This design was run with modified .lib files in place of the original ASAP7 PDK's. Gate delays, capacitances and power were changed (see the excerpt below), so these are not the results of the original ASAP7. The PDK's .lef, .gds and wire RC files are unchanged.

### config.mk
export PLATFORM = asap7
export DESIGN_NAME = regfile_port_ctrl
export DESIGN_NICKNAME = d
export VERILOG_FILES = /design/src/rtl/regfile_port_ctrl.sv
export SDC_FILE = /design/constraint.sdc
export NUM_CORES = 1
export LEC_CHECK = 0
export ABC_AREA = 1
export BUFFER_PORTS_ARGS = -buffer_cell BUFx2_ASAP7_75t_R
export CORE_MARGIN = 1
export CORE_UTILIZATION = 62
export CORNER = TC
export CTS_CLUSTER_DIAMETER = 50
export CTS_CLUSTER_SIZE = 24
export DETAILED_ROUTE_END_ITERATION = 12
export HOLD_SLACK_MARGIN = 6.0
export PLACE_DENSITY_LB_ADDON = 0.25
export SYNTH_ARGS = -nofsm -noshare
export SYNTH_HDL_FRONTEND = slang
export SYNTH_SLANG_ARGS = --single-unit
export TC_NLDM_LIB_FILES = /design/modified/asap7sc7p5t_AO_RVT_TT_nldm_211120.lib /design/modified/asap7sc7p5t_INVBUF_RVT_TT_nldm_220122.lib /design/modified/asap7sc7p5t_OA_RVT_TT_nldm_211120.lib /design/modified/asap7sc7p5t_SIMPLE_RVT_TT_nldm_211120.lib /design/modified/asap7sc7p5t_SEQ_RVT_TT_nldm_220123.lib
### constraint.sdc
# times in ps, capacitances in fF
create_clock -name clk -period 1075 [get_ports clk]
set_input_delay 0 -clock clk [delete_from_list [all_inputs] [get_ports clk]]
set_output_delay 0 -clock clk [all_outputs]
set_load 10 [all_outputs]
### src/rtl/regfile_port_ctrl.sv
// Request front end for the register file: valid/ready requests in, register file port activity out,
// with read data returned in order through a small show-ahead response FIFO. Zeroes low registers after reset.
module regfile_port_ctrl #(
    parameter int DATA_W     = 32,
    parameter int ADDR_W     = 32,
    parameter int FIFO_DEPTH = 4,
    parameter int INIT_COUNT = 32
) (
    input  logic              clk,
    input  logic              rst_n,
    input  logic              req_valid,
    output logic              req_ready,
    input  logic              req_write,
    input  logic [ADDR_W-1:0] req_addr,
    input  logic [DATA_W-1:0] req_wdata,
    output logic              rsp_valid,
    input  logic              rsp_ready,
    output logic [DATA_W-1:0] rsp_data,
    output logic              busy_init,
    output logic [ADDR_W-1:0] rf_rd_addr,
    output logic [ADDR_W-1:0] rf_wr_addr,
    output logic [DATA_W-1:0] rf_data_in,
    output logic              rf_write_enable,
    input  logic [DATA_W-1:0] rf_rd_data
);

    // state   | meaning
    // ST_INIT | zeroing registers 0..INIT_COUNT-1, one per cycle; no requests accepted
    // ST_RUN  | serving requests; left only through reset
    typedef enum logic {ST_INIT, ST_RUN} state_t;

    localparam int PTR_W = $clog2(FIFO_DEPTH);
    localparam int CNT_W = $clog2(FIFO_DEPTH + 1);
    localparam logic [ADDR_W-1:0] INIT_LAST = (INIT_COUNT > 0) ? ADDR_W'(INIT_COUNT - 1) : '0;
    localparam logic [CNT_W:0]    DEPTH_C   = (CNT_W + 1)'(FIFO_DEPTH);
    localparam logic [PTR_W-1:0]  PTR_LAST  = PTR_W'(FIFO_DEPTH - 1);

    state_t              state_q, state_d;
    logic [ADDR_W-1:0]   init_cnt_q, init_cnt_d;
    logic                pending_q, pending_d;
    logic [ADDR_W-1:0]   rd_addr_q, rd_addr_d;
    logic [PTR_W-1:0]    wr_ptr_q, wr_ptr_d;
    logic [PTR_W-1:0]    rd_ptr_q, rd_ptr_d;
    logic [CNT_W-1:0]    count_q, count_d;
    logic [DATA_W-1:0]   mem_q [FIFO_DEPTH];

    logic                rd_accept;
    logic                wr_accept;
    logic                push;
    logic                pop;
    logic                room;
    logic [CNT_W:0]      occupancy;

    function automatic logic [PTR_W-1:0] ptr_inc(input logic [PTR_W-1:0] p);
        return (p == PTR_LAST) ? '0 : p + 1'b1;
    endfunction

    // A read in flight still needs a slot, so it counts against the FIFO space.
    always_comb begin
        occupancy = {1'b0, count_q} + {{CNT_W{1'b0}}, pending_q};
        room      = occupancy < DEPTH_C;
    end

    always_comb begin
        state_d         = state_q;
        init_cnt_d      = init_cnt_q;
        busy_init       = 1'b0;
        req_ready       = 1'b0;
        rf_write_enable = 1'b0;
        rf_wr_addr      = '0;
        rf_data_in      = '0;
        rd_accept       = 1'b0;
        wr_accept       = 1'b0;
        case (state_q)
            ST_INIT: begin
                if (INIT_COUNT == 0) begin
                    state_d = ST_RUN;
                end else begin
                    busy_init = 1'b1;
                    // Gated by rst_n so no register file write is issued while reset is held.
                    rf_write_enable = rst_n;
                    rf_wr_addr      = init_cnt_q;
                    init_cnt_d      = init_cnt_q + 1'b1;
                    if (init_cnt_q == INIT_LAST) begin
                        state_d = ST_RUN;
                    end
                end
            end
            ST_RUN: begin
                req_ready = room;
                if (req_valid && room) begin
                    if (req_write) begin
                        wr_accept       = 1'b1;
                        rf_write_enable = 1'b1;
                        rf_wr_addr      = req_addr;
                        rf_data_in      = req_wdata;
                    end else begin
                        rd_accept = 1'b1;
                    end
                end
            end
            default: state_d = ST_INIT;
        endcase
    end

    always_comb begin
        rf_rd_addr = rd_accept ? req_addr : rd_addr_q;
        rd_addr_d  = rf_rd_addr;
        pending_d  = rd_accept;
    end

    // Response FIFO: the register file output is captured the cycle after the read was issued.
    always_comb begin
        push      = pending_q;
        pop       = (count_q != '0) && rsp_ready;
        wr_ptr_d  = push ? ptr_inc(wr_ptr_q) : wr_ptr_q;
        rd_ptr_d  = pop ? ptr_inc(rd_ptr_q) : rd_ptr_q;
        count_d   = count_q;
        case ({push, pop})
            2'b10:   count_d = count_q + 1'b1;
            2'b01:   count_d = count_q - 1'b1;
            default: count_d = count_q;
        endcase
        rsp_valid = (count_q != '0);
        rsp_data  = mem_q[rd_ptr_q];
    end

    always_ff @(posedge clk or negedge rst_n) begin
        if (!rst_n) begin
            state_q    <= ST_INIT;
            init_cnt_q <= '0;
            pending_q  <= 1'b0;
            rd_addr_q  <= '0;
            wr_ptr_q   <= '0;
            rd_ptr_q   <= '0;
            count_q    <= '0;
        end else begin
            state_q    <= state_d;
            init_cnt_q <= init_cnt_d;
            pending_q  <= pending_d;
            rd_addr_q  <= rd_addr_d;
            wr_ptr_q   <= wr_ptr_d;
            rd_ptr_q   <= rd_ptr_d;
            count_q    <= count_d;
        end
    end

    always_ff @(posedge clk or negedge rst_n) begin
        if (!rst_n) begin
            for (int i = 0; i < FIFO_DEPTH; i++) begin
                mem_q[i] <= '0;
            end
        end else if (push) begin
            mem_q[wr_ptr_q] <= rf_rd_data;
        end
    end

endmodule
### asap7_excerpts/config.mk
# From asap7/config.mk (excerpt)
# The design's config.mk overrides what is set with ?=.
export DONT_USE_CELLS          = *x1p*_ASAP7* *xp*_ASAP7*
export DONT_USE_CELLS          += SDF* ICG*
export MIN_ROUTING_LAYER       ?= M2
export MIN_CLK_ROUTING_LAYER   ?= M4
export MAX_ROUTING_LAYER       ?= M7
### asap7_excerpts/tech.lef
# From asap7/lef/asap7_tech_1x_201209.lef (excerpt)
LAYER M1
  TYPE ROUTING ;
  DIRECTION VERTICAL ;
  PITCH 0.036 ;
  WIDTH 0.018 ;
END M1
LAYER M2
  TYPE ROUTING ;
  DIRECTION HORIZONTAL ;
  WIDTH 0.018 ;
  PITCH 0.045 0.036 ;
END M2
LAYER M3
  TYPE ROUTING ;
  DIRECTION VERTICAL ;
  PITCH 0.036 ;
  WIDTH 0.018 ;
END M3
LAYER M4
  TYPE ROUTING ;
  DIRECTION HORIZONTAL ;
  PITCH 0.048 ;
  WIDTH 0.024 ;
END M4
LAYER M5
  TYPE ROUTING ;
  DIRECTION VERTICAL ;
  PITCH 0.048 ;
  WIDTH 0.024 ;
END M5
LAYER M6
  TYPE ROUTING ;
  DIRECTION HORIZONTAL ;
  PITCH 0.064 ;
  WIDTH 0.032 ;
END M6
LAYER M7
  TYPE ROUTING ;
  DIRECTION VERTICAL ;
  PITCH 0.064 ;
  WIDTH 0.032 ;
  TYPE ROUTING ;
  DIRECTION VERTICAL ;
END M7
# From asap7/lef/asap7sc7p5t_28_R_1x_220121a.lef (excerpt)
SITE asap7sc7p5t
  CLASS CORE ;
  SIZE 0.054 BY 0.270 ;
END asap7sc7p5t
### asap7_excerpts/setRC.tcl
# From asap7/setRC.tcl (excerpt)
# kohm/um and fF/um, for estimates until the routed wires are extracted.
set_layer_rc -layer M2 -resistance 4.62311E-02 -capacitance 1.84542E-01
set_layer_rc -layer M3 -resistance 3.63251E-02 -capacitance 1.53955E-01
set_layer_rc -layer M4 -resistance 2.03083E-02 -capacitance 1.89434E-01
set_layer_rc -layer M5 -resistance 1.93005E-02 -capacitance 1.71593E-01
set_layer_rc -layer M6 -resistance 1.18619E-02 -capacitance 1.76146E-01
set_layer_rc -layer M7 -resistance 1.25311E-02 -capacitance 1.47030E-01
set_wire_rc -signal -resistance 3.23151E-02 -capacitance 1.73323E-01
set_wire_rc -clock -resistance 5.13971E-02 -capacitance 1.44549E-01
### asap7_excerpts/modified/cells.lib
/* Modified .lib (not the original ASAP7 values) */
/* Excerpt of the modified library that the flow read. Cells: for some kinds of gate, the type with
   the most total area after synthesis of the first run. It also covers part of the worst setup path
   after synthesis of the first run. Some of that path's arcs have their delay table, with only the
   index points near the path's slews and loads. The other tables are samples, cut to their first
   index points. All files have the units and conditions of the first. Everything else is left out.
   */
/* /design/modified/asap7sc7p5t_AO_RVT_TT_nldm_211120.lib (modified) */
library (asap7sc7p5t_AO_RVT_TT_nldm_211120) {
  delay_model : table_lookup;
  capacitive_load_unit (1,ff);
  leakage_power_unit : "1pW";
  time_unit : "1ps";
  voltage_unit : "1V";
  nom_voltage : 0.7;
  lu_table_template (delay_template_7x7_x1) {
    variable_1 : input_net_transition;
    variable_2 : total_output_net_capacitance;
  }
  power_lut_template (power_template_7x7_x1) {
    variable_1 : input_transition_time;
    variable_2 : total_output_net_capacitance;
  }
  cell (AO21x1_ASAP7_75t_R) {
    area : 0.08748;
    leakage_power () {
      value : 81.2931;
    }
    pin (Y) {
      direction : output;
      function : "(A1 * A2) + (B)";
      timing () {
        related_pin : "A1";
        timing_sense : positive_unate;
        timing_type : combinational;
        cell_rise (delay_template_7x7_x1) {
          index_1 ("5, 10");
          index_2 ("0.72, 1.44");
          values ( \
            "21.877, 26.171", \
            "23.3307, 27.6225" \
          );
        }
      }
      internal_power () {
        related_pin : "B";
        when : "(!A1 * !A2)";
        rise_power (power_template_7x7_x1) {
          index_1 ("5, 10");
          index_2 ("0.72, 1.44, 2.88");
          values ( \
            "0.162726, 0.169253, 0.174596", \
            "0.156028, 0.162187, 0.167727" \
          );
        }
      }
    }
    pin (A1) {
      direction : input;
      capacitance : 0.550465;
    }
    pin (A2) {
      direction : input;
      capacitance : 0.56432;
    }
    pin (B) {
      direction : input;
      capacitance : 0.56503;
    }
  }
}
/* /design/modified/asap7sc7p5t_INVBUF_RVT_TT_nldm_220122.lib (modified) */
library (asap7sc7p5t_INVBUF_RVT_TT_nldm_211120) {
  lu_table_template (delay_template_7x7_x1) {
    variable_1 : input_net_transition;
    variable_2 : total_output_net_capacitance;
  }
  cell (BUFx2_ASAP7_75t_R) {
    area : 0.0729;
    leakage_power () {
      value : 114.598;
    }
    pin (Y) {
      direction : output;
      function : "A";
    }
    pin (A) {
      direction : input;
      capacitance : 0.65182;
    }
  }
  cell (BUFx6f_ASAP7_75t_R) {
    area : 0.1458;
    pin (Y) {
      direction : output;
      function : "A";
      timing () {
        related_pin : "A";
        timing_sense : positive_unate;
        timing_type : combinational;
        cell_rise (delay_template_7x7_x1) {
          index_1 ("5, 10, 20");
          index_2 ("2.88, 5.76, 11.52, 23.04");
          values ( \
            "24.2367, 28.2322, 35.2488, 48.3618", \
            "27.0928, 31.0801, 38.1067, 51.2186", \
            "32.5471, 36.5181, 43.5156, 56.6158" \
          );
        }
        cell_fall (delay_template_7x7_x1) {
          index_1 ("20, 40");
          index_2 ("5.76, 11.52");
          values ( \
            "38.7402, 44.9571", \
            "48.8438, 55.2766" \
          );
        }
      }
    }
    pin (A) {
      direction : input;
      capacitance : 1.4675;
    }
  }
  cell (INVx1_ASAP7_75t_R) {
    area : 0.04374;
    leakage_power () {
      value : 30.6953;
    }
    pin (Y) {
      direction : output;
      function : "!A";
      timing () {
        related_pin : "A";
        timing_sense : negative_unate;
        timing_type : combinational;
        cell_rise (delay_template_7x7_x1) {
          index_1 ("80, 160, 320");
          index_2 ("0.72, 1.44, 2.88");
          values ( \
            "23.403, 31.2169, 43.0022", \
            "31.7074, 42.5182, 58.8977", \
            "43.1148, 57.7673, 80.2075" \
          );
        }
      }
    }
    pin (A) {
      direction : input;
      capacitance : 0.595131;
    }
  }
}
/* /design/modified/asap7sc7p5t_OA_RVT_TT_nldm_211120.lib (modified) */
library (asap7sc7p5t_OA_RVT_TT_nldm_211120) {
  lu_table_template (delay_template_7x7_x1) {
    variable_1 : input_net_transition;
    variable_2 : total_output_net_capacitance;
  }
  cell (OAI21x1_ASAP7_75t_R) {
    area : 0.11664;
    leakage_power () {
      value : 131.68;
    }
    pin (Y) {
      direction : output;
      function : "(!A1 * !A2) + (!B)";
      timing () {
        related_pin : "A2";
        timing_sense : negative_unate;
        timing_type : combinational;
        cell_rise (delay_template_7x7_x1) {
          index_1 ("10, 20, 40");
          index_2 ("5.76, 11.52");
          values ( \
            "37.3273, 63.8505", \
            "40.5197, 67.0025", \
            "46.8798, 73.5817" \
          );
        }
      }
    }
    pin (A1) {
      direction : input;
      capacitance : 1.07903;
    }
    pin (A2) {
      direction : input;
      capacitance : 0.923922;
    }
    pin (B) {
      direction : input;
      capacitance : 1.21317;
    }
  }
}
/* /design/modified/asap7sc7p5t_SIMPLE_RVT_TT_nldm_211120.lib (modified) */
library (asap7sc7p5t_SIMPLE_RVT_TT_nldm_211120) {
  lu_table_template (delay_template_7x7_x1) {
    variable_1 : input_net_transition;
    variable_2 : total_output_net_capacitance;
  }
  power_lut_template (power_template_7x7_x1) {
    variable_1 : input_transition_time;
    variable_2 : total_output_net_capacitance;
  }
  cell (AND3x2_ASAP7_75t_R) {
    area : 0.10206;
    pin (Y) {
      direction : output;
      function : "(A * B * C)";
      timing () {
        related_pin : "B";
        timing_sense : positive_unate;
        timing_type : combinational;
        cell_rise (delay_template_7x7_x1) {
          index_1 ("40, 80");
          index_2 ("1.44, 2.88");
          values ( \
            "41.1527, 46.02", \
            "49.1404, 54.2001" \
          );
        }
      }
    }
    pin (A) {
      direction : input;
      capacitance : 0.761691;
    }
    pin (B) {
      direction : input;
      capacitance : 0.710538;
    }
    pin (C) {
      direction : input;
      capacitance : 0.753507;
    }
  }
  cell (AND4x1_ASAP7_75t_R) {
    area : 0.10206;
    leakage_power () {
      value : 74.6235;
    }
    pin (Y) {
      direction : output;
      function : "(A * B * C * D)";
    }
    pin (A) {
      direction : input;
      capacitance : 0.76706;
    }
    pin (B) {
      direction : input;
      capacitance : 0.712752;
    }
    pin (C) {
      direction : input;
      capacitance : 0.708602;
    }
    pin (D) {
      direction : input;
      capacitance : 0.732435;
    }
  }
  cell (NAND2x1_ASAP7_75t_R) {
    area : 0.08748;
    leakage_power () {
      value : 97.622;
    }
    pin (Y) {
      direction : output;
      function : "(!A) + (!B)";
      internal_power () {
        related_pin : "B";
        rise_power (power_template_7x7_x1) {
          index_1 ("5, 10, 20");
          index_2 ("0.72, 1.44, 2.88");
          values ( \
            "0.329622, 0.342734, 0.353353", \
            "0.316654, 0.326927, 0.33881", \
            "0.303826, 0.311642, 0.323483" \
          );
        }
      }
    }
    pin (A) {
      direction : input;
      capacitance : 0.861459;
    }
    pin (B) {
      direction : input;
      capacitance : 0.861588;
    }
  }
  cell (NAND2x2_ASAP7_75t_R) {
    area : 0.1458;
    pin (Y) {
      direction : output;
      function : "(!A) + (!B)";
      timing () {
        related_pin : "B";
        timing_sense : negative_unate;
        timing_type : combinational;
        cell_fall (delay_template_7x7_x1) {
          index_1 ("20, 40");
          index_2 ("2.88, 5.76");
          values ( \
            "11.9471, 16.0931", \
            "15.3597, 21.0042" \
          );
        }
      }
    }
    pin (A) {
      direction : input;
      capacitance : 1.67218;
    }
    pin (B) {
      direction : input;
      capacitance : 1.77438;
    }
  }
  cell (NOR2x1_ASAP7_75t_R) {
    area : 0.08748;
    leakage_power () {
      value : 86.1659;
    }
    pin (Y) {
      direction : output;
      function : "(!A * !B)";
      timing () {
        related_pin : "A";
        timing_sense : negative_unate;
        timing_type : combinational;
        cell_rise (delay_template_7x7_x1) {
          index_1 ("5, 10, 20");
          index_2 ("0.72, 1.44");
          values ( \
            "11.2054, 14.5927", \
            "13.0207, 16.4348", \
            "15.903, 19.702" \
          );
        }
      }
    }
    pin (A) {
      direction : input;
      capacitance : 0.831129;
    }
    pin (B) {
      direction : input;
      capacitance : 0.844259;
    }
  }
  cell (OR3x1_ASAP7_75t_R) {
    area : 0.08748;
    leakage_power () {
      value : 102.738;
    }
    pin (Y) {
      direction : output;
      function : "(A) + (B) + (C)";
      timing () {
        related_pin : "A";
        timing_sense : positive_unate;
        timing_type : combinational;
        cell_rise (delay_template_7x7_x1) {
          index_1 ("5, 10");
          index_2 ("0.72, 1.44, 2.88");
          values ( \
            "11.5751, 14.2375, 19.2972", \
            "13.0329, 15.6904, 20.758" \
          );
        }
      }
    }
    pin (A) {
      direction : input;
      capacitance : 0.579679;
    }
    pin (B) {
      direction : input;
      capacitance : 0.542001;
    }
    pin (C) {
      direction : input;
      capacitance : 0.542281;
    }
  }
  cell (TIEHIx1_ASAP7_75t_R) {
    area : 0.04374;
    leakage_power () {
      value : 0.73654;
    }
    pin (H) {
      direction : output;
      function : "1";
    }
  }
  cell (XOR2x2_ASAP7_75t_R) {
    area : 0.16038;
    leakage_power () {
      value : 131.612;
    }
    pin (Y) {
      direction : output;
      function : "(A * !B) + (!A * B)";
      timing () {
        related_pin : "A";
        timing_sense : positive_unate;
        timing_type : combinational;
        when : "!B";
        cell_rise (delay_template_7x7_x1) {
          index_1 ("5, 10");
          index_2 ("1.44, 2.88");
          values ( \
            "21.5015, 25.1481", \
            "22.6275, 26.2716" \
          );
        }
      }
    }
    pin (A) {
      direction : input;
      capacitance : 0.801128;
    }
    pin (B) {
      direction : input;
      capacitance : 0.845667;
    }
  }
}
/* /design/modified/asap7sc7p5t_SEQ_RVT_TT_nldm_220123.lib (modified) */
library (asap7sc7p5t_SEQ_RVT_TT_nldm_220123) {
  lu_table_template (delay_template_7x7) {
    variable_1 : input_net_transition;
    variable_2 : total_output_net_capacitance;
  }
  power_lut_template (passive_power_template_7x1) {
    variable_1 : input_transition_time;
  }
  cell (DFFASRHQNx1_ASAP7_75t_R) {
    area : 0.37908;
    leakage_power () {
      value : 279.898;
    }
    pin (QN) {
      direction : output;
      function : "IQN";
      timing () {
        related_pin : "CLK";
        timing_sense : non_unate;
        timing_type : rising_edge;
        cell_fall (delay_template_7x7) {
          index_1 ("5, 10, 20");
          index_2 ("11.52, 23.04, 46.08");
          values ( \
            "141.119, 194.631, 298.247", \
            "143.512, 197.018, 300.63", \
            "148.155, 201.664, 305.277" \
          );
        }
      }
    }
    pin (CLK) {
      direction : input;
      capacitance : 0.578624;
      internal_power () {
        when : "(!D * !RESETN * !SETN * !QN)";
        rise_power (passive_power_template_7x1) {
          index_1 ("5, 10");
          values ( \
            "0.355129, 0.351264" \
          );
        }
      }
    }
    pin (D) {
      direction : input;
      capacitance : 0.702099;
    }
    pin (RESETN) {
      direction : input;
      capacitance : 0.924737;
    }
    pin (SETN) {
      direction : input;
      capacitance : 1.34931;
    }
    ff (IQN,IQNN) {
      clear : "!SETN";
      clocked_on : "CLK";
      next_state : "!D";
      preset : "!RESETN";
    }
  }
}
The following results are with the modified .lib, not the original.
== Word level (Yosys, flattened, before mapping) ==
Cells that the tools add are included.
Word-level totals
  bits in registers: 201
Cells by class
  eq/ne operators: 5
  reduce and logical (&&, ||, !) cells: 5
  add/sub/neg operators: 6
  mux-type cells: 26
  bitwise operators: 3
  magnitude comparators: 4
Operator list (count)
  32-bit 2-to-1 mux: 9
  128-bit bitwise mux: 1
  32-bit binary-select mux with 2-bit select: 1
  32-bit demux with 2-bit select: 1
  32-bit one-hot mux with 2 select lines: 1
  32-bit by 1-bit adder with 32-bit output (second input constant): 1
  32-bit by 5-bit equality test with 1-bit output (second input constant): 1
  1-bit 2-to-1 mux: 9
  2-bit equality test (second input constant): 3
  3-bit greater-or-equal comparator (second input constant): 2
  2-bit inverter with 3-bit output: 2
  3-bit one-hot mux with 2 select lines: 1
  2-bit by 1-bit adder with 2-bit output (second input constant): 2
  3-bit by 1-bit adder with 4-bit output: 1
  4-bit by 3-bit < comparator with 1-bit output (second input constant): 1
  2-bit 2-to-1 mux: 2
  3-bit by 1-bit adder with 3-bit output (second input constant): 1
  1-bit logical AND: 3
  3-bit by 1-bit < comparator with 1-bit output (second input constant): 1
  3-bit nonzero test: 1
  3-bit by 1-bit subtractor with 3-bit output (second input constant): 1
  2-bit by 1-bit equality test with 1-bit output (second input constant): 1
  1-bit one-hot mux with 2 select lines: 1
  2-bit nonzero test: 1
  1-bit inverter: 1

== Logic depth before layout (Yosys ltp) ==
Gate-level depths: netlist of the first run.
  depth in word-level cells: 6
  depth in mapped cells: 10
  depth with buffers taken out: 10

== Worst setup path before layout of the first run ==
No wires, ideal clock.
  path kind: register to register
  from: register state_q
  to: register rd_addr_q[10]
  setup slack: 566.8 ps
  path buffers: 3
  stages on the path, launching flop included: 8
  arrival time: 456.2 ps
  data required time: 1023.1 ps
  clock period less this slack: 508.2 ps
  library setup time: 51.9 ps
  cells stage by stage: DFFASRHQNx1 > INVx1 > AND3x2 > BUFx6f > NAND2x2 > BUFx12f > BUFx6f > OAI21x1
Between the ends
  longest elaborated chain between the ends: 2
Ends and longest elaborated chain
  start, declared: line 38  | state_t state_q, state_d;
  start signal, assigned: line 138  | state_q <= state_d;
  1-bit 2-to-1 mux: line 74  | case (state_q)
  32-bit 2-to-1 mux: line 107  | rf_rd_addr = rd_accept ? req_addr : rd_addr_q;
  via rf_rd_addr[10]: line 20  | output logic [ADDR_W-1:0] rf_rd_addr,
  end signal, assigned: line 141  | rd_addr_q <= rd_addr_d;
  end, declared: line 41  | logic [ADDR_W-1:0] rd_addr_q, rd_addr_d;
The timed path passes the listed nets, and every way through them passes these cells.
A chain may end at the register's enable or synchronous reset.

== Worst setup path after layout of the first run ==
  from: register state_q
  to: output port rf_rd_addr[3]
Between the ends
  longest elaborated chain between the ends: 2
Ends and longest elaborated chain (line)
  1-bit 2-to-1 mux: 74
  32-bit 2-to-1 mux: 107
  end, declared: 20
No other way between the ends.

== Cells and area after synthesis of the first run, for the excerpt's cell types ==
Cells by type
  DFFASRHQNx1: count 201, total area 76.195 sq um
  AO21x1: count 197, total area 17.234 sq um
  NAND2x1: count 167, total area 14.609 sq um
  OAI21x1: count 100, total area 11.664 sq um
  NOR2x1: count 116, total area 10.148 sq um
  INVx1: count 157, total area 6.867 sq um
  BUFx2: count 53, total area 3.864 sq um
  XOR2x2: count 24, total area 3.849 sq um
  AND4x1: count 35, total area 3.572 sq um
  OR3x1: count 15, total area 1.312 sq um
  BUFx6f: count 4, total area 0.583 sq um
  NAND2x2: count 2, total area 0.292 sq um
  AND3x2: count 1, total area 0.102 sq um
  TIEHIx1: count 1, total area 0.044 sq um
  types not in the excerpt (13): count 126, total area 13.647 sq um
  all cells: count 1199, total area 163.981 sq um

== Worst setup path after synthesis of the first run, arc by arc ==
No wires, ideal clock.
Launch
  path kind: register to register
  clock arrival at the launching flip-flop: 0.0 ps
Arc by arc
  DFFASRHQNx1: timing arc CLK -> QN, transitions rise -> fall, input transition 0.0 ps, fanout 7, load capacitance 14.78 fF, arc delay 153.9 ps
  INVx1: timing arc A -> Y, transitions fall -> rise, input transition 155.0 ps, fanout 4, load capacitance 2.72 fF, arc delay 56.1 ps
  AND3x2: timing arc B -> Y, transitions rise -> rise, input transition 66.1 ps, fanout 1, load capacitance 1.47 fF, arc delay 46.5 ps
  BUFx6f: timing arc A -> Y, transitions rise -> rise, input transition 18.2 ps, fanout 8, load capacitance 7.50 fF, arc delay 37.6 ps
  NAND2x2: timing arc B -> Y, transitions rise -> fall, input transition 25.4 ps, fanout 2, load capacitance 3.51 fF, arc delay 13.9 ps
  BUFx12f: timing arc A -> Y, transitions fall -> fall, input transition 16.4 ps, fanout 10, load capacitance 14.42 fF, arc delay 39.1 ps
  BUFx6f: timing arc A -> Y, transitions fall -> fall, input transition 23.3 ps, fanout 10, load capacitance 9.24 fF, arc delay 44.2 ps
  OAI21x1: timing arc A2 -> Y, transitions fall -> rise, input transition 25.4 ps, fanout 2, load capacitance 10.70 fF, arc delay 65.0 ps
End of the path
  arrival time: 456.2 ps
  data required time: 1023.1 ps
  setup slack: 566.8 ps

The following results are with the modified .lib, not the original.
==> results of run 1 <==
-- sequential cells by signal, summed over array words and instances, names as in the netlist --
register	count
count_q	3
init_cnt_q	32
mem_q	128
pending_q	1
rd_addr_q	32
rd_ptr_q	2
state_q	1
wr_ptr_q	2
-- metal layers --
layer | up-vias | wire, um
M7 | - | 0
M6 | 0 | 0
M5 | 0 | 179
M4 | 182 | 622
M3 | 1347 | 2204
M2 | 7416 | 1242
M1 | 5119 | -
-- worst max path at each step --
stage	start	to	slack [ps]
3_5_place_dp	state_q	rf_rd_addr[5]	420
4_1_cts	state_q	rf_rd_addr[11]	236
2_1_floorplan	state_q	rd_addr_q[10]	567
5_1_grt	state_q	rf_rd_addr[3]	188
6_report	state_q	rf_rd_addr[3]	194
3_3_place_gp	state_q	rf_rd_addr[4]	429
-- placed cells by master, fill, tap and decap left out --
cell type and instances:
BUFx4 3, AOI21x1 2, OA21x2 32, AND2x2 34, DFFASRHQNx1 201, BUFx8 13, XOR2x2 24, AO21x1 197
CKINVDCx16 1, OR3x1 15, NAND3x1 14, OR2x2 9, AND3x2 1, XNOR2x2 3, NAND2x2 2, BUFx3 12
OR5x1 1, OAI21x1 100, NOR2x1 116, AND4x1 35, INVx1 156, OR4x1 7, BUFx2 593, NOR3x1 3
TIEHIx1 201, BUFx6f 2, INVx3 2, AND3x1 4, NAND2x1 167
-- cells by family (layout without fill, tap and decap cells) --
kind of cell    Yosys count  in the layout  share of synthesized area
compound gates          331            331                     0.1976
xor+xnor                 27             27                    0.02641
buf+inv                 231            782                    0.08118
flops                   201            201                     0.4647
other cells               1            201                  0.0002667
simple gates            408            408                     0.2299
-- critical path: cells and delay by family (launching register included) --
family                 cells  cell delay (ps)
flip-flops                 1               97
AO/OA/AOI/OAI              1               27
buffers and inverters      3              284
AND/OR/NAND/NOR            3              257
-- where the power goes --
group	internal [mW]	switching (mW)
clock	0.0729	0.0812
combinational	0.422	0.466
sequential	0.388	0.0436
-- final cells by class --
cell class / count / share of cell area
Clock inverter: 1 / 0.002012
Timing Repair Buffer: 610 / 0.2074
Sequential cell: 201 / 0.3505
Inverter: 158 / 0.03205
Multi-Input combinational cell: 766 / 0.3423
Clock buffer: 13 / 0.009455
Tie cell: 201 / 0.04044
Tap cell: 118 / 0.01583
==> out/metrics.csv, run 1 <==
stage;metric;value;unit
status;outcome;completed;
clock_tree;clockRootBuffer;BUFx4;
worst_setup_path;cp_max_fo;39;
drt;avgViaCountPerCell;6.801;
timing;period_needed;880.8;ps
min_path;hp-class;in2reg;
timing;tns;0;ps
synthesis;synth_area_leader_cell;DFFASRHQNx1;
global_route;use_m3;0.3102;
worst_setup_path;r2r_slack;380;ps
worst_setup_path;endpoint_kind;output port;
power;vdd_drop_max;4.776;mV
timing;finalWorstSetupSlack;194.2;ps
global_route;track_usage;0.1427;
synthesis;synth_warnings;1;
synthesis;synth.area.top_cells;DFFASRHQNx1 46%, AO21x1 11%, NAND2x1 8.9%;
clock_tree;cts_buffer_depth;3;
clock_tree;clock_latency;164;ps
worst_setup_path;max_stage_delay;133;ps
min_path;hold-path-endpoint;count_q[1];
timing;setup_violations;0;
timing;whs;11.33;ps
placement;portBuffers;232;
clock_tree;cts_tree;done;
global_route;grt.busiest_layer;M2;
synthesis;synth_cell_type_count;27;
placement;hpwl;2353;um
floorplanning;core_area;258.1;um2
floorplanning;die_area;333.5;um2
placement;dp_slack;420.2;ps
synthesis;async_flop_share;1.000;
drt;num_vias;14060;
synthesis;yosysMostFrequentCell;DFFASRHQNx1;
clock_tree;htreeDepth;1;
global_route;grt_start_max_net_pins;73;
cells_and_area;seq_area;76.20;um2
worst_setup_path;r2r_start;state_q;
global_route;use_m2;0.3122;
placement;place_inst;1690;
placement;gp_congestion;0.6282;
synthesis;seq_area_frac_synth;0.4647;
timing;drv_slew;0;
worst_setup_path;critical_path.cell_chain;INVx1 > AND3x2 > NAND2x2 > BUFx3 > NAND2x1 > OAI21x1 > BUFx2;
floorplanning;initial_utilization;0.6354;
global_route;grtUsagem4;0.04080;
cells_and_area;multiInputGateArea;74.43;um2
global_route;overflow;0;
worst_setup_path;crit_path_top_delay_cell;BUFx3;
global_route;grt_pass1_vias;13200;
synthesis;synth_seq_cells;201;
synthesis;synth_top_area_share;0.4647;
power;p_per_area;6778;nW/um2
cells_and_area;fin_area;217.4;um2
floorplanning;num_rows;59;
placement;placed_cell_area;188.2;um2
timing;fin_crit_sh;0.8193;
synthesis;ys.flop_type;DFFASRHQNx1;
clock_tree;cts_sinks;201;
cells_and_area;fin_util;0.8425;
timing;worst_pin_slew;319.2;ps
cells_and_area;drive_gt1_frac;0.3749;
clock_tree;clkTransAtPathRegs;46;ps
cells_and_area;area_delta_synth_final;32.59;%
power;power;1.474;mW
global_route;grt_pass1_wl;6479;um
power;power.leakage;134.2;nW
synthesis;syn_inst;1199;
drt;wl;4247;um
worst_setup_path;worstPathArrival;881;ps
worst_setup_path;worst-setup-path-type;reg2out;
drt;drt-initial-drc-count;326;
cells_and_area;fillers;1006;
drt;ant_nets;0;
synthesis;synthTopCellsByCount;201 x DFFASRHQNx1, 197 x AO21x1, 167 x NAND2x1;
drt;drcViolationCount;0;
worst_setup_path;reg2reg_depth;6;
cells_and_area;n_antenna_cell;0;
drt;drt-pass1-iter-count;4;
worst_setup_path;r2r_end;rd_addr_q[0];
clock_tree;hold_buffers;342;
floorplanning;die_x;18.26;um
flow_run;drv_cap;0;
cells_and_area;final_nets;2051;
clock_tree;cts_setup_buffers;0;
synthesis;postSynthAreaPerCell;0.1368;um2
floorplanning;die_h;18.26;um
drt;avgRoutedWirePerCell;2.054;um
timing;fmax;1135;MHz
worst_setup_path;cp-start-kind;flip-flop;
min_path;hp-start;rsp_ready;
min_path;whs_path_depth;10;
timing;final.setup_skew;12.22;ps
cells_and_area;final_cells;2068;
clock_tree;cts_buffers;12;
synthesis;synth_area;164.0;um2
timing;slew_headroom;0.002556;
worst_setup_path;cp_data_required_time;1075;ps
timing;rsz0062_at_grt;false;
timing;hold_viol;0;
floorplanning;io_pins;233;
Power figures use the tool's default switching activity.
==> run 2: changes to the inputs <==
Settings changed: CORE_UTILIZATION 62 to 52.
Clock period 1075 ps to 743 ps, I/O delays scaled along.
The following results are with the modified .lib, not the original.
==> out/metrics.csv, run 2 (synthesized netlist as in run 1, its figures left out) <==
stage;metric;value;unit
status;outcome;completed;
cells_and_area;fin_util;0.7031;
worst_setup_path;cp_max_fo;41;
drt;drt-pass1-iter-count;4;
timing;setup_violations;0;
cells_and_area;final_cells;2083;
timing;fmax;1418;MHz
timing;slew_headroom;0.2019;
cells_and_area;fin_area;218.6;um2
timing;rsz0062_at_grt;false;
power;vdd_drop_max;3.480;mV
clock_tree;cts_setup_buffers;0;
drt;num_vias;13610;
cells_and_area;final_nets;2054;
placement;gp_congestion;0.6259;
timing;fin_crit_sh;0.9489;
drt;avgViaCountPerCell;6.534;
cells_and_area;multiInputGateArea;74.43;um2
worst_setup_path;endpoint_kind;output port;
timing;period_needed;705.0;ps
global_route;overflow;0;
placement;hpwl;2417;um
placement;place_inst;1704;
global_route;grt_pass1_vias;12910;
floorplanning;core_area;310.8;um2
cells_and_area;drive_gt1_frac;0.3758;
timing;finalWorstSetupSlack;37.97;ps
worst_setup_path;worstPathArrival;705;ps
cells_and_area;mostFrequentLayoutCell;BUFx2;
floorplanning;num_rows;65;
worst_setup_path;r2r_slack;221;ps
cells_and_area;n_antenna_cell;0;
timing;drv_slew;0;
drt;drcViolationCount;0;
clock_tree;clock_latency;166;ps
clock_tree;htreeDepth;1;
worst_setup_path;cp-startpoint;state_q;
clock_tree;cts_sinks;201;
clock_tree;cts_tree;done;
cells_and_area;final_cell_mix;595 x BUFx2, 201 x DFFASRHQNx1, 201 x TIEHIx1;
cells_and_area;seq_area;76.20;um2
floorplanning;die_h;19.76;um
worst_setup_path;r2r_start;pending_q;
flow_run;drv_cap;0;
timing;hold_viol;0;
clock_tree;hold_buffers;344;
cells_and_area;top_regs;mem_q x128, init_cnt_q x32, rd_addr_q x32;
drt;ant_nets;0;
placement;dp_slack;240.9;ps
placement;placed_cell_area;189.4;um2
worst_setup_path;r2r_end;rd_addr_q[0];
timing;worst_pin_slew;255.4;ps
power;power.leakage;135.6;nW
timing;tns;0;ps
worst_setup_path;reg2reg_depth;8;
floorplanning;initial_utilization;0.5275;
global_route;grt_pass1_wl;6189;um
clock_tree;cts_buffers;12;
power;p_per_area;9735;nW/um2
clock_tree;clkTransAtPathRegs;47;ps
cells_and_area;top_register;mem_q;
worst_setup_path;worst-setup-path-type;reg2out;
timing;final.setup_skew;15.37;ps
drt;drt-initial-drc-count;323;
drt;wl;3902;um
worst_setup_path;cp-start-kind;flip-flop;
clock_tree;cts_buffer_depth;3;
floorplanning;die_x;19.76;um
cells_and_area;largest_register_ffs;128;
power;power;2.128;mW
floorplanning;die_area;390.4;um2
min_path;hp-class;in2reg;
drt;avgRoutedWirePerCell;1.873;um
clock_tree;clockRootBuffer;BUFx4;
global_route;track_usage;0.1193;
cells_and_area;area_delta_synth_final;33.28;%
floorplanning;io_pins;233;
timing;whs;15.48;ps
placement;portBuffers;232;
cells_and_area;fillers;1478;
global_route;grt_start_max_net_pins;77;
worst_setup_path;cp_data_required_time;743;ps
worst_setup_path;critPathCapture;rf_rd_addr[4];
## run 2: cell types whose count changed in the layout (fill, tap and decap cells not counted), sizes merged
cell  previous run  this run
BUF            623       626
## run 2: how the worst min path moves through the flow
stage / start / slack (ps) / end / depth (start not counted)
floorplan: rst_n / -29 / count_q[0] / 0
global placement: rst_n / 27 / rd_addr_q[16] / 1
detailed placement: rst_n / 26 / rd_addr_q[14] / 1
CTS: req_addr[4] / -20 / rd_addr_q[4] / 7
global route: req_addr[13] / 12 / rd_addr_q[13] / 8
finish: req_addr[29] / 15 / rd_addr_q[29] / 8
## run 2: layout make-up
class                           instances  share of cell area
Timing Repair Buffer                  613              0.2099
Inverter                              158             0.03189
Clock buffer                           13            0.009406
Sequential cell                       201              0.3486
Tap cell                              130             0.01734
Multi-Input combinational cell        766              0.3406
Clock inverter                          1            0.002001
Tie cell                              201             0.04023
## run 2: critical path, cell delays in order, from the launching register on
cell and delay, ps:
DFFASRHQNx1 96, INVx1 68, AND3x2 64, NAND2x2 57
BUFx6f 97, NAND2x1 27, OAI21x1 22, BUFx2 73
## run 2: report_power, final
part / switching, mW / total [mW] / internal [mW]
Combinational: 0.662 / 1.28 / 0.619
Clock: 0.116 / 0.222 / 0.105
Sequential: 0.0642 / 0.625 / 0.561
## run 2: per-layer routing
| layer | track usage | wire length (um) |
|---|---|---|
| M2 | 0.2633 | 1289 |
| M6 | 0 | 0 |
| M5 | 0.02171 | 124 |
| M4 | 0.03877 | 525 |
| M7 | 0 | 0 |
| M3 | 0.2572 | 1962 |
==> run 3: changes to the inputs <==
Settings changed: CORE_UTILIZATION 52 to 53, CTS_BUF_LIST set to BUFx8_ASAP7_75t_R, PLACE_DENSITY set to 0.92, PLACE_DENSITY_LB_ADDON 0.25 to not set.
The following results are with the modified .lib, not the original.
==> out/metrics.csv, run 3 (synthesized netlist as in run 1, its figures left out) <==
stage;metric;value;unit
status;outcome;completed;
min_path;hold-path-endpoint;rd_addr_q[10];
global_route;grt_pass1_wl;6878;um
drt;ant_nets;0;
placement;placed_cell_area;189.0;um2
flow_run;drv_cap;0;
clock_tree;clkTransAtPathRegs;48;ps
drt;drcViolationCount;0;
cells_and_area;fin_area;215.6;um2
worst_setup_path;worst-setup-path-type;reg2out;
cells_and_area;final_cells;2044;
floorplanning;die_x;19.59;um
drt;avgViaCountPerCell;6.959;
drt;top_layer_used;M5;
min_path;hp-start;req_addr[10];
cells_and_area;drive_gt1_frac;0.3638;
clock_tree;cts_tree;done;
drt;wl;4382;um
power;vdd_drop_max;4.322;mV
timing;worst_pin_slew;280.7;ps
cells_and_area;area_delta_synth_final;31.49;%
worst_setup_path;endpoint_kind;output port;
drt;drt-pass1-iter-count;4;
global_route;grt_start_max_net_pins;80;
timing;tns;0;ps
placement;portBuffers;232;
drt;drt-initial-drc-count;335;
floorplanning;num_rows;64;
global_route;track_usage;0.1362;
clock_tree;cts_setup_buffers;0;
power;p_sw_frac;0.4005;
timing;slew_headroom;0.1228;
floorplanning;die_h;19.59;um
timing;rsz0062_at_grt;false;
power;p_comb_frac;0.599;
min_path;hp-class;in2reg;
clock_tree;htreeDepth;1;
floorplanning;die_area;383.7;um2
cells_and_area;n_antenna_cell;0;
cells_and_area;seq_area;76.20;um2
worst_setup_path;reg2reg_depth;6;
clock_tree;clockRootBuffer;BUFx8;
drt;wl_m2;1228;um
worst_setup_path;critical_path.cell_chain;INVx1 > AND3x2 > NAND2x2 > BUFx6f > NAND2x1 > OAI21x1 > BUFx2;
power;pwr-share-clk;0.110;
timing;fmax;1422;MHz
timing;drv_slew;0;
drt;avgRoutedWirePerCell;2.144;um
worst_setup_path;r2r_end;rd_addr_q[6];
worst_setup_path;max_stage_delay;100;ps
cells_and_area;top_regs;mem_q x128, init_cnt_q x32, rd_addr_q x32;
cells_and_area;largest_register_ffs;128;
cells_and_area;fillers;1098;
worst_setup_path;cp_max_fo;47;
cells_and_area;multiInputGateArea;74.43;um2
power;switchingPower;859.6;uW
timing;final.setup_skew;12.35;ps
worst_setup_path;r2r_slack;208;ps
cells_and_area;final_cell_mix;557 x BUFx2, 201 x DFFASRHQNx1, 201 x TIEHIx1;
global_route;grt_pass1_vias;13330;
worst_setup_path;worstPathArrival;703;ps
clock_tree;cts_buffer_depth;3;
timing;setup_violations;0;
clock_tree;cts_sinks;201;
power;power;2.146;mW
power;p_per_area;9953;nW/um2
placement;place_inst;1703;
drt;num_vias;14220;
worst_setup_path;crit_path_top_delay_cell;BUFx6f;
power;power.leakage;133.2;nW
placement;gp_congestion;0.6121;
cells_and_area;fin_util;0.7110;
power;internal_power;1.286;mW
cells_and_area;top_register;mem_q;
cells_and_area;final_nets;2017;
floorplanning;io_pins;233;
clock_tree;clock_latency;149;ps
clock_tree;hold_buffers;326;
global_route;overflow;0;
drt;wl_m3;2342;um
timing;fin_crit_sh;0.9463;
clock_tree;cts_buffers;12;
timing;hold_viol;0;
worst_setup_path;cp-start-kind;flip-flop;
drt;wl_m4;644;um
power;seqPwrFrac;0.291;
cells_and_area;mostFrequentLayoutCell;BUFx2;
timing;period_needed;703.1;ps
floorplanning;initial_utilization;0.5407;
min_path;whs_path_depth;7;
floorplanning;core_area;303.3;um2
worst_setup_path;r2r_start;state_q;
worst_setup_path;cp_data_required_time;743;ps
placement;hpwl;2430;um
[run 3: routing by layer]
layer / up-vias / GRT usage
M5: 0 / 0.03082
M3: 1486 / 0.3086
M2: 7512 / 0.2810
M6: 0 / 0
M1: 5051 / -
M4: 175 / 0.03946
M7: - / 0
[run 3: worst max-delay path, delay by kind of cell (launching register included)]
family | cells | cell delay, ps
flops | 1 | 97
simple gates | 3 | 153
compound gates | 1 | 20
buf+inv | 3 | 256
[run 3: layout make-up]
class	instances	area share
Sequential cell	201	0.3534
Multi-Input combinational cell	766	0.3452
Inverter	158	0.03232
Clock inverter	1	0.002029
Clock buffer	13	0.01055
Tap cell	128	0.01731
Tie cell	201	0.04077
Timing Repair Buffer	576	0.1985
[run 3: how the worst max path moves through the flow]
stage / slack [ps] / depth (start not counted) / end / from
floorplan: 235 / 7 / rd_addr_q[10] / state_q
global placement: 240 / 7 / rf_rd_addr[8] / state_q
detailed placement: 234 / 7 / rf_rd_addr[8] / state_q
CTS: 66 / 7 / rf_rd_addr[8] / state_q
global route: 29 / 7 / rf_rd_addr[8] / state_q
finish: 40 / 7 / rf_rd_addr[8] / state_q
[run 3: power by group through the flow]
stage	combinational (mW)	sequential, mW	clock [mW]
2_1_floorplan	0.941	0.627	0
3_3_place_gp	1.13	0.631	0
3_5_place_dp	1.14	0.634	0
4_1_cts	1.27	0.620	0.236
5_1_grt	1.32	0.629	0.244
6_report	1.29	0.624	0.237
[run 3: through the flow]
stage	setup WS (ps)	hold slack, ps
floorplan	234.8	-29.20
global placement	239.6	19.77
detailed placement	233.8	19.34
CTS	65.75	7.147
global route	28.78	9.485
finish	39.92	11.70
